==> src/rtl/mips_pkg.sv <==
`default_nettype none
// ----------------------------------------------------------------------------
// mips_pkg : shared types and constants for the multi-cycle MIPS controller
// Revision : 1.0
// ----------------------------------------------------------------------------
package mips_pkg;

  localparam int ALUC_W = 3;
  localparam int OP_W   = 6;

  typedef enum logic [3:0] {
    S_FETCH   = 4'd0,
    S_DECODE  = 4'd1,
    S_MEMADR  = 4'd2,
    S_MEMRD   = 4'd3,
    S_MEMWB   = 4'd4,
    S_MEMWR   = 4'd5,
    S_EXECUTE = 4'd6,
    S_ALUWB   = 4'd7,
    S_BRANCH  = 4'd8,
    S_ADDIEX  = 4'd9,
    S_ADDIWB  = 4'd10,
    S_JUMP    = 4'd11
  } state_t;

  typedef enum logic [1:0] {
    ALUOP_ADD   = 2'd0,
    ALUOP_SUB   = 2'd1,
    ALUOP_FUNCT = 2'd2
  } aluop_t;

  localparam logic [OP_W-1:0] OP_RTYPE = 6'b000000;
  localparam logic [OP_W-1:0] OP_LW    = 6'b100011;
  localparam logic [OP_W-1:0] OP_SW    = 6'b101011;
  localparam logic [OP_W-1:0] OP_BEQ   = 6'b000100;
  localparam logic [OP_W-1:0] OP_ADDI  = 6'b001000;
  localparam logic [OP_W-1:0] OP_J     = 6'b000010;

  localparam logic [OP_W-1:0] FN_ADD = 6'b100000;
  localparam logic [OP_W-1:0] FN_SUB = 6'b100010;
  localparam logic [OP_W-1:0] FN_AND = 6'b100100;
  localparam logic [OP_W-1:0] FN_OR  = 6'b100101;
  localparam logic [OP_W-1:0] FN_SLT = 6'b101010;

  localparam logic [ALUC_W-1:0] ALU_AND = 3'd0;
  localparam logic [ALUC_W-1:0] ALU_OR  = 3'd1;
  localparam logic [ALUC_W-1:0] ALU_ADD = 3'd2;
  localparam logic [ALUC_W-1:0] ALU_SUB = 3'd6;
  localparam logic [ALUC_W-1:0] ALU_SLT = 3'd7;

endpackage
`default_nettype wire

==> src/rtl/mips_mc_controller_if.sv <==
`default_nettype none
// ----------------------------------------------------------------------------
// mips_mc_controller_if : controller <-> datapath signal bundle
// Revision : 1.0
// ----------------------------------------------------------------------------
interface mips_mc_controller_if;
  import mips_pkg::*;

  logic [OP_W-1:0]   op;
  logic [OP_W-1:0]   funct;
  logic              zero;
  logic              pcen;
  logic              iord;
  logic              memwrite;
  logic              irwrite;
  logic              regdst;
  logic              memtoreg;
  logic              regwrite;
  logic              alusrca;
  logic [1:0]        alusrcb;
  logic [1:0]        pcsrc;
  logic [ALUC_W-1:0] ALUcontrol;
  logic              illegal_op;

  modport master (
    input  op, funct, zero,
    output pcen, iord, memwrite, irwrite, regdst, memtoreg, regwrite,
           alusrca, alusrcb, pcsrc, ALUcontrol, illegal_op
  );

  modport slave (
    output op, funct, zero,
    input  pcen, iord, memwrite, irwrite, regdst, memtoreg, regwrite,
           alusrca, alusrcb, pcsrc, ALUcontrol, illegal_op
  );

endinterface
`default_nettype wire

==> src/rtl/mips_mc_controller_alu_decoder.sv <==
`default_nettype none
// ----------------------------------------------------------------------------
// alu_decoder : maps (ALUOp, funct) to the 3-bit ALUcontrol code
// Revision : 1.0
// ----------------------------------------------------------------------------
module alu_decoder
  import mips_pkg::*;
(
  input  aluop_t            aluop,
  input  logic [OP_W-1:0]   funct,
  output logic [ALUC_W-1:0] alucontrol
);

  always_comb begin
    alucontrol = ALU_ADD;
    case (aluop)
      ALUOP_SUB: alucontrol = ALU_SUB;
      ALUOP_FUNCT: begin
        // Unknown funct falls back to add; no trap is raised.
        case (funct)
          FN_SUB:  alucontrol = ALU_SUB;
          FN_AND:  alucontrol = ALU_AND;
          FN_OR:   alucontrol = ALU_OR;
          FN_SLT:  alucontrol = ALU_SLT;
          default: alucontrol = ALU_ADD;
        endcase
      end
      default: alucontrol = ALU_ADD;
    endcase
  end

endmodule
`default_nettype wire

==> src/rtl/mips_mc_controller.sv <==
`default_nettype none
// ----------------------------------------------------------------------------
// mips_mc_controller : Moore FSM sequencing fetch/decode/execute/mem/writeback
// Revision : 1.0
// ----------------------------------------------------------------------------
module mips_mc_controller
  import mips_pkg::*;
(
  input  logic                 clk,
  input  logic                 reset_n,
  mips_mc_controller_if.master bus
);

  state_t r_state;
  state_t w_next;
  aluop_t w_aluop;
  aluop_t w_aluop_g;
  logic   w_pcwrite, w_branch, w_iord, w_memwrite, w_irwrite, w_regdst;
  logic   w_memtoreg, w_regwrite, w_alusrca, w_illegal;
  logic [1:0] w_alusrcb, w_pcsrc;

  always_ff @(posedge clk or negedge reset_n) begin
    if (!reset_n) r_state <= S_FETCH;
    else          r_state <= w_next;
  end

  always_comb begin
    w_next     = S_FETCH;
    w_aluop    = ALUOP_ADD;
    w_pcwrite  = 1'b0;
    w_branch   = 1'b0;
    w_iord     = 1'b0;
    w_memwrite = 1'b0;
    w_irwrite  = 1'b0;
    w_regdst   = 1'b0;
    w_memtoreg = 1'b0;
    w_regwrite = 1'b0;
    w_alusrca  = 1'b0;
    w_alusrcb  = 2'b00;
    w_pcsrc    = 2'b00;
    w_illegal  = 1'b0;
    case (r_state)
      S_FETCH: begin
        w_alusrcb = 2'b01;
        w_irwrite = 1'b1;
        w_pcwrite = 1'b1;
        w_next    = S_DECODE;
      end
      S_DECODE: begin
        w_alusrcb = 2'b11;
        case (bus.op)
          OP_LW, OP_SW: w_next = S_MEMADR;
          OP_RTYPE:     w_next = S_EXECUTE;
          OP_BEQ:       w_next = S_BRANCH;
          OP_ADDI:      w_next = S_ADDIEX;
          OP_J:         w_next = S_JUMP;
          default: begin
            w_next    = S_FETCH;
            w_illegal = 1'b1;
          end
        endcase
      end
      S_MEMADR: begin
        w_alusrca = 1'b1;
        w_alusrcb = 2'b10;
        w_next    = (bus.op == OP_LW) ? S_MEMRD : S_MEMWR;
      end
      S_MEMRD: begin
        w_iord = 1'b1;
        w_next = S_MEMWB;
      end
      S_MEMWB: begin
        w_memtoreg = 1'b1;
        w_regwrite = 1'b1;
      end
      S_MEMWR: begin
        w_iord     = 1'b1;
        w_memwrite = 1'b1;
      end
      S_EXECUTE: begin
        w_alusrca = 1'b1;
        w_aluop   = ALUOP_FUNCT;
        w_next    = S_ALUWB;
      end
      S_ALUWB: begin
        w_regdst   = 1'b1;
        w_regwrite = 1'b1;
      end
      S_BRANCH: begin
        w_alusrca = 1'b1;
        w_aluop   = ALUOP_SUB;
        w_pcsrc   = 2'b01;
        w_branch  = 1'b1;
      end
      S_ADDIEX: begin
        w_alusrca = 1'b1;
        w_alusrcb = 2'b10;
        w_next    = S_ADDIWB;
      end
      S_ADDIWB: w_regwrite = 1'b1;
      S_JUMP: begin
        w_pcsrc   = 2'b10;
        w_pcwrite = 1'b1;
      end
      default: w_next = S_FETCH;
    endcase
  end

  // Reset masks the decode so no write or select escapes while reset_n is low.
  assign w_aluop_g      = reset_n ? w_aluop : ALUOP_ADD;
  assign bus.pcen       = reset_n & (w_pcwrite | (w_branch & bus.zero));
  assign bus.iord       = reset_n & w_iord;
  assign bus.memwrite   = reset_n & w_memwrite;
  assign bus.irwrite    = reset_n & w_irwrite;
  assign bus.regdst     = reset_n & w_regdst;
  assign bus.memtoreg   = reset_n & w_memtoreg;
  assign bus.regwrite   = reset_n & w_regwrite;
  assign bus.alusrca    = reset_n & w_alusrca;
  assign bus.alusrcb    = reset_n ? w_alusrcb : 2'b00;
  assign bus.pcsrc      = reset_n ? w_pcsrc : 2'b00;
  assign bus.illegal_op = reset_n & w_illegal;

  alu_decoder u_alu_decoder (
    .aluop      (w_aluop_g),
    .funct      (bus.funct),
    .alucontrol (bus.ALUcontrol)
  );

endmodule
`default_nettype wire

==> src/flat_wrapper.sv <==
// flat-port wrapper written by rule: the top's interface ports become plain ports
module mips_mc_controller_flat import mips_pkg::*;
  (clk, reset_n, bus_op, bus_funct, bus_zero, bus_pcen, bus_iord, bus_memwrite, bus_irwrite, bus_regdst, bus_memtoreg, bus_regwrite, bus_alusrca, bus_alusrcb, bus_pcsrc, bus_ALUcontrol, bus_illegal_op);
  mips_mc_controller_if bus_i ();
  input  logic clk;
  input  logic reset_n;
  input wire logic [$bits(bus_i.op)-1:0] bus_op;
  input wire logic [$bits(bus_i.funct)-1:0] bus_funct;
  input wire logic [$bits(bus_i.zero)-1:0] bus_zero;
  output wire logic [$bits(bus_i.pcen)-1:0] bus_pcen;
  output wire logic [$bits(bus_i.iord)-1:0] bus_iord;
  output wire logic [$bits(bus_i.memwrite)-1:0] bus_memwrite;
  output wire logic [$bits(bus_i.irwrite)-1:0] bus_irwrite;
  output wire logic [$bits(bus_i.regdst)-1:0] bus_regdst;
  output wire logic [$bits(bus_i.memtoreg)-1:0] bus_memtoreg;
  output wire logic [$bits(bus_i.regwrite)-1:0] bus_regwrite;
  output wire logic [$bits(bus_i.alusrca)-1:0] bus_alusrca;
  output wire logic [$bits(bus_i.alusrcb)-1:0] bus_alusrcb;
  output wire logic [$bits(bus_i.pcsrc)-1:0] bus_pcsrc;
  output wire logic [$bits(bus_i.ALUcontrol)-1:0] bus_ALUcontrol;
  output wire logic [$bits(bus_i.illegal_op)-1:0] bus_illegal_op;
  assign bus_i.op = bus_op;
  assign bus_i.funct = bus_funct;
  assign bus_i.zero = bus_zero;
  assign bus_pcen = bus_i.pcen;
  assign bus_iord = bus_i.iord;
  assign bus_memwrite = bus_i.memwrite;
  assign bus_irwrite = bus_i.irwrite;
  assign bus_regdst = bus_i.regdst;
  assign bus_memtoreg = bus_i.memtoreg;
  assign bus_regwrite = bus_i.regwrite;
  assign bus_alusrca = bus_i.alusrca;
  assign bus_alusrcb = bus_i.alusrcb;
  assign bus_pcsrc = bus_i.pcsrc;
  assign bus_ALUcontrol = bus_i.ALUcontrol;
  assign bus_illegal_op = bus_i.illegal_op;
  mips_mc_controller u_core (.clk(clk), .reset_n(reset_n), .bus(bus_i));
endmodule
==> config.mk <==
export PLATFORM = ihp-sg13g2
export DESIGN_NAME = mips_mc_controller_flat
export DESIGN_NICKNAME = d
export VERILOG_FILES = /design/src/rtl/mips_pkg.sv /design/src/rtl/mips_mc_controller_if.sv /design/src/rtl/mips_mc_controller_alu_decoder.sv /design/src/rtl/mips_mc_controller.sv /design/src/flat_wrapper.sv
export SDC_FILE = /design/constraint.sdc
export NUM_CORES = 1
export LEC_CHECK = 0
export ABC_AREA = 0
export BUFFER_PORTS_ARGS = -buffer_cell sg13g2_buf_2
export CAP_MARGIN = 20
export CORE_AREA = 18 18 81 84
export CTS_CLUSTER_DIAMETER = 30
export CTS_CLUSTER_SIZE = 7
export DETAILED_ROUTE_END_ITERATION = 6
export DIE_AREA = 0 0 99 102
export SYNTH_ARGS = -nofsm -noshare
export SYNTH_HDL_FRONTEND = slang
export SYNTH_SLANG_ARGS = --single-unit
==> constraint.sdc <==
create_clock -name clk -period 1.3 [get_ports clk]
set_clock_uncertainty 0.2 [all_clocks]
set_input_delay 0.26 -clock clk [delete_from_list [all_inputs] [get_ports clk]]
set_output_delay 0.26 -clock clk [all_outputs]
set_load 0.05 [all_outputs]
==> key figures, run 1 <==
Outcome
  • Status: finished, violations left
  • Violated checks: negative setup slack

Critical path
  • Reg2reg setup slack: 0.21 ns
  • WS Path Type: reg2out
  • CP Launch Point: u_core.r_state[3]
  • Worst Setup End Kind: output port
  • Data required, critical path: 0.84 ns
  • Reg2reg start: u_core.r_state[0]
  • Worst Path Max Fanout: 3
  • Reg-to-reg endpoint: u_core.r_state[1]
  • Critical path arrival: 0.98 ns
  • CP Launch Type: register
  • CP Capture Point: bus_memtoreg
  • R2R depth: 6

Clock network
  • Clock Sink Count: 4
  • Root Buffer Master: buf_2
  • CTS max path bufs: 2
  • Worst skew pair latency: 0.14 ns
  • CTS tree: built
  • Hold Buf Count CTS: 0
  • Worst-path clk slew: 0.03 ns
  • CTS Buf Count: 3
  • Htree depth: 1

Detailed routing
  • Final ANT Viol Nets: 0
  • Wirelength per Cell: 24.1 microns
  • DRC: 0
  • Routed wire length: 3640 microns
  • Starting DRT DRC Count: 114
  • Routed vias: 837
  • Drt pass-1 iters: 4
  • Via density: 5.54

Logic synthesis
  • Cells after Synth: 78
  • Net count after synthesis: 93
  • Flops & latches, synth: 4
  • Mux cell area share after synthesis: 0%
  • Register area share after synthesis: 20.9%
  • Post-synthesis xor/xnor area fraction: 4.64%
  • Main combinational cell family by area after synthesis: simple AND/OR/NAND/NOR gates
  • Syn Area/Cell: 12.0 sq um
  • Simple-gate share of the synthesized area: 48.7%
  • Post-synthesis compound-gate area fraction: 14.9%
  • Ys Warns: 1
  • Synth cell types: 30
  • Synthesized area: 938 sq um

Timing
  • Worst Slack Setup Final: -0.136 ns
  • Endpoints failing hold: 0
  • Slew HR: 93.1%
  • Final-report setup violation count: 14
  • Peak Freq: 696 MHz
  • RSZ-0062 raised after global routing: yes
  • Max-fanout violation count: 0
  • Max-slew violations: 0
  • Minimum clock period: 1.44 ns
  • Worst-margin pin slew: 0.172 ns
  • Fin crit share: 110%

Placement
  • Gpl congestion: 0.511
  • I/O Buffers: 30
  • Area after DPL: 0.00138 sq mm
  • Post-DP HPWL: 2430 microns

Final layout
  • Biggest regs: u_core.r_state (4)
  • Share of cells above drive strength 1: 51.7%
  • Most common cell after layout, fill and taps aside: buf_1
  • Register with the most flip-flops: u_core.r_state
  • Design Area, Final: 0.00193 sq mm
  • Nets: 167
  • Area grow syn2layout: 106%
  • Most frequent cells in the layout: buf_1 (32), buf_2 (20), buf_8 (19)
  • N_diodes: 0
  • Max FFs per register: 4
  • Filler instances: 239

Floorplanning
  • Die width: 99 microns
  • # Taps: 0
  • Io pins: 31
  • Die height: 102 microns
  • Row Count: 17
  • Core box area: 0.00401 sq mm
  • Starting Density: 23.4%
  • Die Area: 0.0101 sq mm

GRT
  • Metal4 Usage GRT: 0%
  • Global-route usage over all layers: 4.41%
  • First-pass GRT wire length: 5010 microns
  • Top Usage Layer GRT: Metal2
  • Vias in the first global route: 778
  • Metal2 usage: 13.3%
  • Largest net degree at the start of global routing: 9
  • GR Overflow Total: 0
  • Initial antenna violation count: 0
  • Metal3 usage in global routing: 5.20%

Pwr
  • Pleak: 0.150 uW
  • Total power: 999 uW
  • Pwr dens: 517 mW/mm^2
  • Max IR drop VDD: 4.05 mV

Flow run
  • Max-capacitance violation count: 0

Worst hold path
  • Worst min-delay path class: reg2reg
## per-stage QoR
| stage | setup TNS, ns | utilization, % | worst slack (ns) | hold slack [ns] | std cells |
|---|---|---|---|---|---|
| finish | -1.04 | 48.2 | -0.136 | 0.122 | 151 |
| detailed placement | -0.121 | 34.5 | -0.0454 | 0.127 | 130 |
| floorplan | -0.317 | - | -0.158 | 0.0580 | 78 |
| global placement | -0.0496 | 34.5 | -0.0311 | 0.111 | 130 |
| global route | -1.75 | 48.2 | -0.167 | 0.137 | 151 |
| CTS | -0.313 | 44.3 | -0.0562 | 0.113 | 142 |
## critical path, stage by stage (launching register included)
cell and delay (ns):
dfrbpq_2 0.19, nand2b_2 0.13, or2_2 0.16, buf_4 0.10, nor3_2 0.12, buf_8 0.13
## layer usage
layer	routed length (microns)	vias up
Metal2	2260	384
Metal1	-	424
Metal5	0	-
Metal3	1130	29
Metal4	242	0
## report_power, final
part	internal [uW]	total, uW	switching [uW]
registers	209	231	21.4
clock network	53.6	86.0	32.3
logic	341	683	342
## final cells by class
| cell class | count | area [sq um] | share of cell area [%] |
|---|---|---|---|
| sequential | 4 | 203 | 10.5 |
| inverter | 7 | 43.5 | 2.25 |
| multi-input combinational | 64 | 753 | 38.9 |
| timing repair buffer | 72 | 900 | 46.5 |
| clock buffer | 4 | 34.5 | 1.78 |
## synthesized netlist by cell type
master / instances / area share, %
nor3_1: 9 / 8.7
inv_1: 6 / 3.5
inv_2: 1 / 0.77
nand2_1: 5 / 3.9
a221oi_1: 1 / 1.5
nand2_2: 1 / 1.2
xor2_1: 2 / 3.1
nand2b_2: 1 / 1.5
nand3b_1: 1 / 1.4
or2_1: 1 / 0.97
a21o_1: 1 / 1.4
and4_1: 2 / 3.1
or3_1: 1 / 1.4
a21oi_1: 5 / 4.8
and3_1: 1 / 1.4
buf_8: 2 / 5.0
nor2b_1: 1 / 0.97
a22oi_1: 2 / 2.3
nand2b_1: 1 / 0.97
nor2_2: 1 / 1.2
nor4_1: 6 / 7.0
o21ai_1: 5 / 4.8
and2_1: 1 / 0.97
xnor2_1: 1 / 1.5
nand3_1: 3 / 2.9
buf_4: 1 / 1.5
or2_2: 1 / 1.2
nor2_1: 8 / 6.2
nor2b_2: 3 / 4.1
dfrbpq_1: 4 / 21
## worst min-delay path by stage
stage / start / to / slack, ns / cells past startpoint
2_1_floorplan: u_core.r_state[3] / u_core.r_state[0] / 0.06 / 1
3_3_place_gp: u_core.r_state[0] / u_core.r_state[0] / 0.11 / 1
3_5_place_dp: u_core.r_state[0] / u_core.r_state[0] / 0.13 / 1
4_1_cts: u_core.r_state[0] / u_core.r_state[0] / 0.11 / 1
5_1_grt: u_core.r_state[0] / u_core.r_state[0] / 0.14 / 1
6_report: u_core.r_state[0] / u_core.r_state[0] / 0.12 / 1
## what timing repair did
item | CTS | global route
pin swaps | 8 | 6
setup buffers | 8 | 9
resized for setup | 48 | 13
endpoints found under the setup margin | 16 | 16
## kinds of logic (layout without fill, tap and decap cells)
logic type | Yosys count | after routing
AO/OA/AOI/OAI | 14 | 14
XOR/XNOR | 3 | 3
buffers and inverters | 10 | 83
flip-flops | 4 | 4
AND/OR/NAND/NOR | 47 | 47
Power figures use the tool's default switching activity.
==> run 2: changes to the inputs <==
--- a/config.mk
+++ b/config.mk
@@ -5,7 +5,8 @@
 export SDC_FILE = /design/constraint.sdc
 export NUM_CORES = 1
 export LEC_CHECK = 0
-export ABC_AREA = 0
+export ABC_AREA = 1
+export ABC_CLOCK_PERIOD_IN_PS = 1300
 export BUFFER_PORTS_ARGS = -buffer_cell sg13g2_buf_2
 export CAP_MARGIN = 20
 export CORE_AREA = 18 18 81 84
@@ -13,6 +14,7 @@
 export CTS_CLUSTER_SIZE = 7
 export DETAILED_ROUTE_END_ITERATION = 6
 export DIE_AREA = 0 0 99 102
+export SKIP_CTS_REPAIR_TIMING = 1
 export SYNTH_ARGS = -nofsm -noshare
 export SYNTH_HDL_FRONTEND = slang
 export SYNTH_SLANG_ARGS = --single-unit
==> run 2 against run 1 <==
Against the previous run: the flow still finishes with violations (negative setup slack); critical path type unchanged; register-to-register slack got worse by 0.08 ns; via count fell by 4.9%; cell count rose by 2.6%; critical endpoint is now bus_pcen; hold slack improved by 0.10 ns; sequential share of layout area rose by 0.98 points; synthesized cell count rose by 9.0%; count of clock-buffer cells in the layout fell by 1; first-iteration DRC count fell by 60%; global-route usage fell by 0.28 points.
==> key figures, run 2 <==
Critical path
  • Worst Setup End Kind: output port
  • WS Path Type: reg2out
  • CP Launch Point: u_core.r_state[2]
  • Data required, critical path: 0.84 ns
  • CP Buf/Inv Count: 3
  • CP Launch Type: register
  • Worst Path Max Fanout: 5
  • Reg2reg start: u_core.r_state[0]
  • Critical path arrival: 0.97 ns
  • Slowest cell on crit path: dfrbpq_2
  • Worst path most repeated cell: buf_1
  • Family with the most delay on the worst path: simple AND/OR/NAND/NOR gates
  • Max stage delay on crit path: 0.21 ns
  • Cell Chain, Critical Path: buf_1 > buf_1 > nor2_2 > nand2_2 > nor2b_2 > a21oi_1 > nand2b_1 > buf_8

Final layout
  • N_diodes: 0
  • Most common cell after layout, fill and taps aside: buf_1
  • Register with the most flip-flops: u_core.r_state
  • Filler instances: 262
  • Most frequent cells in the layout: buf_1 (29), buf_2 (25), buf_8 (13)
  • Area grow syn2layout: 102%
  • Biggest regs: u_core.r_state (4)
  • Nets: 172
  • Share of cells above drive strength 1: 47.7%
  • Max FFs per register: 4

Logic synthesis
  • Syn Area/Cell: 10.3 sq um
  • Area contributors post-synth: dfrbpq_1 (22%), nand2_1 (11%), nand3_1 (10%), nor2_1 (10%), inv_1 (6.2%)
  • Most frequent cell after synthesis: nand2_1
  • Synth area leader: dfrbpq_1
  • Top cells by count, synth: nand2_1 (13), nor2_1 (12), inv_1 (10), nand3_1 (10), a21oi_1 (6)
  • Synthesized area: 875 sq um
  • Register area share after synthesis: 22.4%
  • Flops & latches, synth: 4
  • Synth cell types: 19
  • Net count after synthesis: 100
  • Cells after Synth: 85
  • Ys Warns: 1
  • Main synth FF type: dfrbpq_1
  • Yosys top cell area share: 22.4%

Outcome
  • Violated checks: negative setup slack
  • Status: finished, violations left

Clock network
  • Clock Sink Count: 4
  • CTS Buf Count: 3
  • CTS max path bufs: 2
  • Worst-path clk slew: 0.03 ns
  • Htree depth: 1
  • Worst skew pair latency: 0.14 ns
  • CTS tree: built
  • Root Buffer Master: buf_2

GRT
  • Largest net degree at the start of global routing: 7
  • Vias in the first global route: 744
  • Global-route usage over all layers: 4.13%
  • Initial antenna violation count: 0
  • First-pass GRT wire length: 4570 microns
  • GR Overflow Total: 0

Timing
  • Slew HR: 93.8%
  • Hold_ws: 0.223 ns
  • Max-fanout violation count: 0
  • Worst Slack Setup Final: -0.134 ns
  • Peak Freq: 697 MHz
  • Endpoints failing hold: 0
  • Minimum clock period: 1.43 ns
  • Worst-margin pin slew: 0.154 ns
  • Max-slew violations: 0
  • Final-report setup violation count: 13
  • Fin crit share: 110%
  • RSZ-0062 raised after global routing: yes

Floorplanning
  • Die height: 102 microns
  • Row Count: 17
  • Starting Density: 21.8%
  • Die Area: 0.0101 sq mm
  • Die width: 99 microns
  • # Taps: 0
  • Io pins: 31
  • Core box area: 0.00401 sq mm

Placement
  • Pre-CTS worst setup slack: -0.0931 ns
  • Gpl congestion: 0.535
  • Post-DP HPWL: 2440 microns
  • I/O Buffers: 30

Pwr
  • Pwr dens: 540 mW/mm^2
  • Pleak: 0.154 uW
  • Max IR drop VDD: 7.01 mV

Detailed routing
  • DRC: 0
  • Wirelength per Cell: 20.5 microns
  • Starting DRT DRC Count: 46
  • Routed wire length: 3170 microns
  • Final ANT Viol Nets: 0
  • Routed vias: 796
  • Drt pass-1 iters: 4
  • Via density: 5.14

Flow run
  • Max-capacitance violation count: 0

Worst hold path
  • Worst min-delay path class: in2async
run 2: per-layer routing:
layer / wire [microns] / track usage (%) / vias up / part of all wire (%)
Metal4: 64 / 0 / 0 / 2.0
Metal5: 0 / 0 / - / 0
Metal3: 1200 / 5.57 / 16 / 38
Metal2: 1910 / 11.6 / 360 / 60
Metal1: - / - / 420 / -
run 2: cells by family (layout without fill, tap and decap cells):
kind of cell,count (synthesis),after routing,synth area share (%)
AOI/OAI and AO/OA,12,12,13.5
buffers and inverters,15,85,11.2
DFF,4,4,22.4
and+or+nand+nor,54,54,52.9
run 2: final timing paths:
path,endpoint,slack [ns],cells after the start
setup reg to reg,u_core.r_state[2],0.13,9
min in group clk,u_core.r_state[2],0.24,3
hold reg to reg,u_core.r_state[2],0.24,3
max in group asynchronous,u_core.r_state[1],0.65,2
setup / recovery,bus_pcen,-0.13,8
hold / removal,u_core.r_state[0],0.22,2
run 2: area by class of cell:
class	count	area [sq um]	area share, %
Clock buffer	3	27.2	1.54
Timing Repair Buffer	67	760	43.0
Multi-Input combinational cell	66	673	38.1
Sequential cell	4	203	11.5
Inverter	15	105	5.95
run 2: stage by stage:
step / area (sq um) / instances / setup TNS, ns / power, uW / util, %
2_1_floorplan: 900 / 85 / -0.883 / 509 / -
3_3_place_gp: 1360 / 140 / -0.0470 / 666 / 33.8
3_5_place_dp: 1360 / 140 / -0.221 / 671 / 33.8
4_1_cts: 1380 / 143 / -1.58 / 749 / 34.5
5_1_grt: 1770 / 155 / -2.05 / 1010 / 44.1
6_report: 1770 / 155 / -0.929 / 955 / 44.1
run 2: where the power goes:
group | switching (uW) | internal (uW)
clock | 31.6 | 45.0
sequential | 25.3 | 212
combinational | 340 | 301
total | 397 | 558
==> run 3: changes to the inputs <==
--- a/config.mk
+++ b/config.mk
@@ -6,8 +6,8 @@
 export NUM_CORES = 1
 export LEC_CHECK = 0
 export ABC_AREA = 1
-export ABC_CLOCK_PERIOD_IN_PS = 1300
-export BUFFER_PORTS_ARGS = -buffer_cell sg13g2_buf_2
+export ABC_CLOCK_PERIOD_IN_PS = 1800
+export BUFFER_PORTS_ARGS = -buffer_cell sg13g2_buf_4
 export CAP_MARGIN = 20
 export CORE_AREA = 18 18 81 84
 export CTS_CLUSTER_DIAMETER = 30
==> constraint.sdc (replaced) <==
create_clock -name clk -period 1.8 [get_ports clk]
set_clock_uncertainty 0.2 [all_clocks]
set_input_delay 0.36 -clock clk [delete_from_list [all_inputs] [get_ports clk]]
set_output_delay 0.36 -clock clk [all_outputs]
set_load 0.05 [all_outputs]
==> run 3 against run 2 <==
Against the previous run: wire length shrank 23%; largest power group unchanged; critical path type is now in2out; combinational power shrank 52%; the run now ends clean; critical path depth shrank 2; die area is the same; sequential share of layout area grew 2.9 points.
==> key figures, run 3 (synthesis results as in run 2) <==
Floorplanning
  • Io pins: 31
  • Core box area: 0.00401 sq mm
  • Starting Density: 21.8%
  • Die height: 102 microns
  • # Taps: 0
  • Die Area: 0.0101 sq mm
  • Row Count: 17
  • Die width: 99 microns

Pwr
  • Seq pwr share: 31.5%
  • Pwr dens: 385 mW/mm^2
  • Max IR drop VDD: 3.42 mV
  • Clk network pwr share: 10.1%
  • Pleak: 0.172 uW
  • Sw frac: 43.2%
  • P_sw: 226 uW
  • Int Power: 297 uW
  • Gate power share: 58.4%

Critical path
  • Critical path arrival: 1.08 ns
  • Data required, critical path: 1.24 ns
  • Slowest cell on crit path: nand3_1
  • Cell Chain, Critical Path: buf_4 > nand3_1 > nor2_2 > nand2_2 > o21ai_1 > buf_4
  • WS Path Type: in2out
  • Worst Path Max Fanout: 7
  • R2R depth: 7
  • Worst Setup End Kind: output port
  • Reg2reg setup slack: 0.75 ns
  • Family with the most delay on the worst path: simple AND/OR/NAND/NOR gates
  • CP Launch Type: primary input
  • Critical path depth in cells: 6
  • CP Buf/Inv Count: 2
  • Worst path most repeated cell: buf_4
  • Max stage delay on crit path: 0.17 ns

Detailed routing
  • Wirelength per Cell: 20.4 microns
  • WL Metal2: 1310 microns
  • Routed wire length: 2450 microns
  • Final ANT Viol Nets: 0
  • Detail Route Metal3 WL: 1130 microns
  • DRC: 0
  • Metal4 WL: 0 microns
  • Highest metal used: Metal3
  • Starting DRT DRC Count: 51
  • Routed vias: 606
  • Drt pass-1 iters: 4
  • Via density: 5.05

Final layout
  • Seq. cell area: 196 sq um
  • N_diodes: 0
  • Most common cell after layout, fill and taps aside: buf_4
  • Most frequent cells in the layout: buf_4 (30), nand2_1 (13), nor2_1 (12)
  • Biggest regs: u_core.r_state (4)
  • Area grow syn2layout: 55.4%
  • Share of cells above drive strength 1: 35.8%
  • Register with the most flip-flops: u_core.r_state
  • Nets: 137
  • Final Util: 33.9%
  • Area of the multi-input gates: 588 sq um
  • Max FFs per register: 4
  • Filler instances: 283

Worst hold path
  • Worst min-delay path class: reg2reg
  • WHS Path Cells: 4

Timing
  • Minimum clock period: 1.64 ns
  • Slew HR: 89.7%
  • Final TNS setup: 0 ns
  • Final-report setup violation count: 0
  • Endpoints failing hold: 0
  • Fin crit share: 90.9%
  • RSZ-0062 raised after global routing: no
  • Worst-margin pin slew: 0.257 ns
  • Peak Freq: 611 MHz
  • Max-slew violations: 0
  • Max-fanout violation count: 0

Flow run
  • Max-capacitance violation count: 0

GRT
  • Global-route usage over all layers: 3.71%
  • Largest net degree at the start of global routing: 8
  • Vias in the first global route: 648
  • Initial antenna violation count: 0
  • First-pass GRT wire length: 4060 microns
  • GR Overflow Total: 0

Clock network
  • Htree depth: 1
  • Clock Sink Count: 4
  • CTS tree: built
  • Root Buffer Master: buf_2
  • CTS max path bufs: 2
  • Worst-path clk slew: 0.03 ns
  • CTS Buf Count: 3
  • Worst skew pair latency: 0.13 ns

Placement
  • Post-DP HPWL: 2210 microns
  • I/O Buffers: 30
  • Gpl congestion: 0.496

Outcome
  • Status: finished, final reports clean
==> run 3: area by class of cell <==
type	count	area share [%]
repair buffers	32	33.1
flip-flops and latches	4	14.4
clock buffers	3	2.00
multi-input cells	66	43.3
inverters	15	7.21
==> run 3: through the flow <==
step	worst slack [ns]	hold WS, ns	total power, uW	instances	instance area (sq um)
finish	0.164	0.222	523	120	1360
global route	0.0773	0.268	562	120	1360
global placement	0.185	0.220	474	117	1330
CTS	0.164	0.227	527	120	1360
detailed placement	0.168	0.217	473	117	1330
floorplan	0.000338	0.175	359	85	882
==> run 3: final timing paths <==
path | from | to
setup / recovery | reset_n | bus_ALUcontrol[0]
hold / removal | u_core.r_state[0] | u_core.r_state[3]
setup reg to reg | u_core.r_state[0] | u_core.r_state[2]
hold reg to reg | u_core.r_state[0] | u_core.r_state[3]
max in group asynchronous | reset_n | u_core.r_state[0]
min in group asynchronous | reset_n | u_core.r_state[1]
==> run 3: tightest hold or removal path, stage by stage (launching register included) <==
cell and delay, ns:
dfrbpq_1 0.20, inv_4 0.05, nor2_1 0.06, inv_1 0.03
nand2_1 0.04
==> run 3: power groups by stage <==
stage                     logic [uW]  registers [uW]  clock network [uW]
after floorplan                  196             163                   0
after global placement           308             166                   0
after detailed placement         307             166                   0
after CTS                        308             165                54.5
after global routing             336             166                60.7
final                            306             165                52.9
==> run 3: layer usage <==
| layer | GRT usage (%) | vias up |
|---|---|---|
| Metal1 | - | 355 |
| Metal2 | 9.36 | 251 |
| Metal3 | 5.83 | 0 |
| Metal4 | 0 | 0 |
| Metal5 | 0 | - |
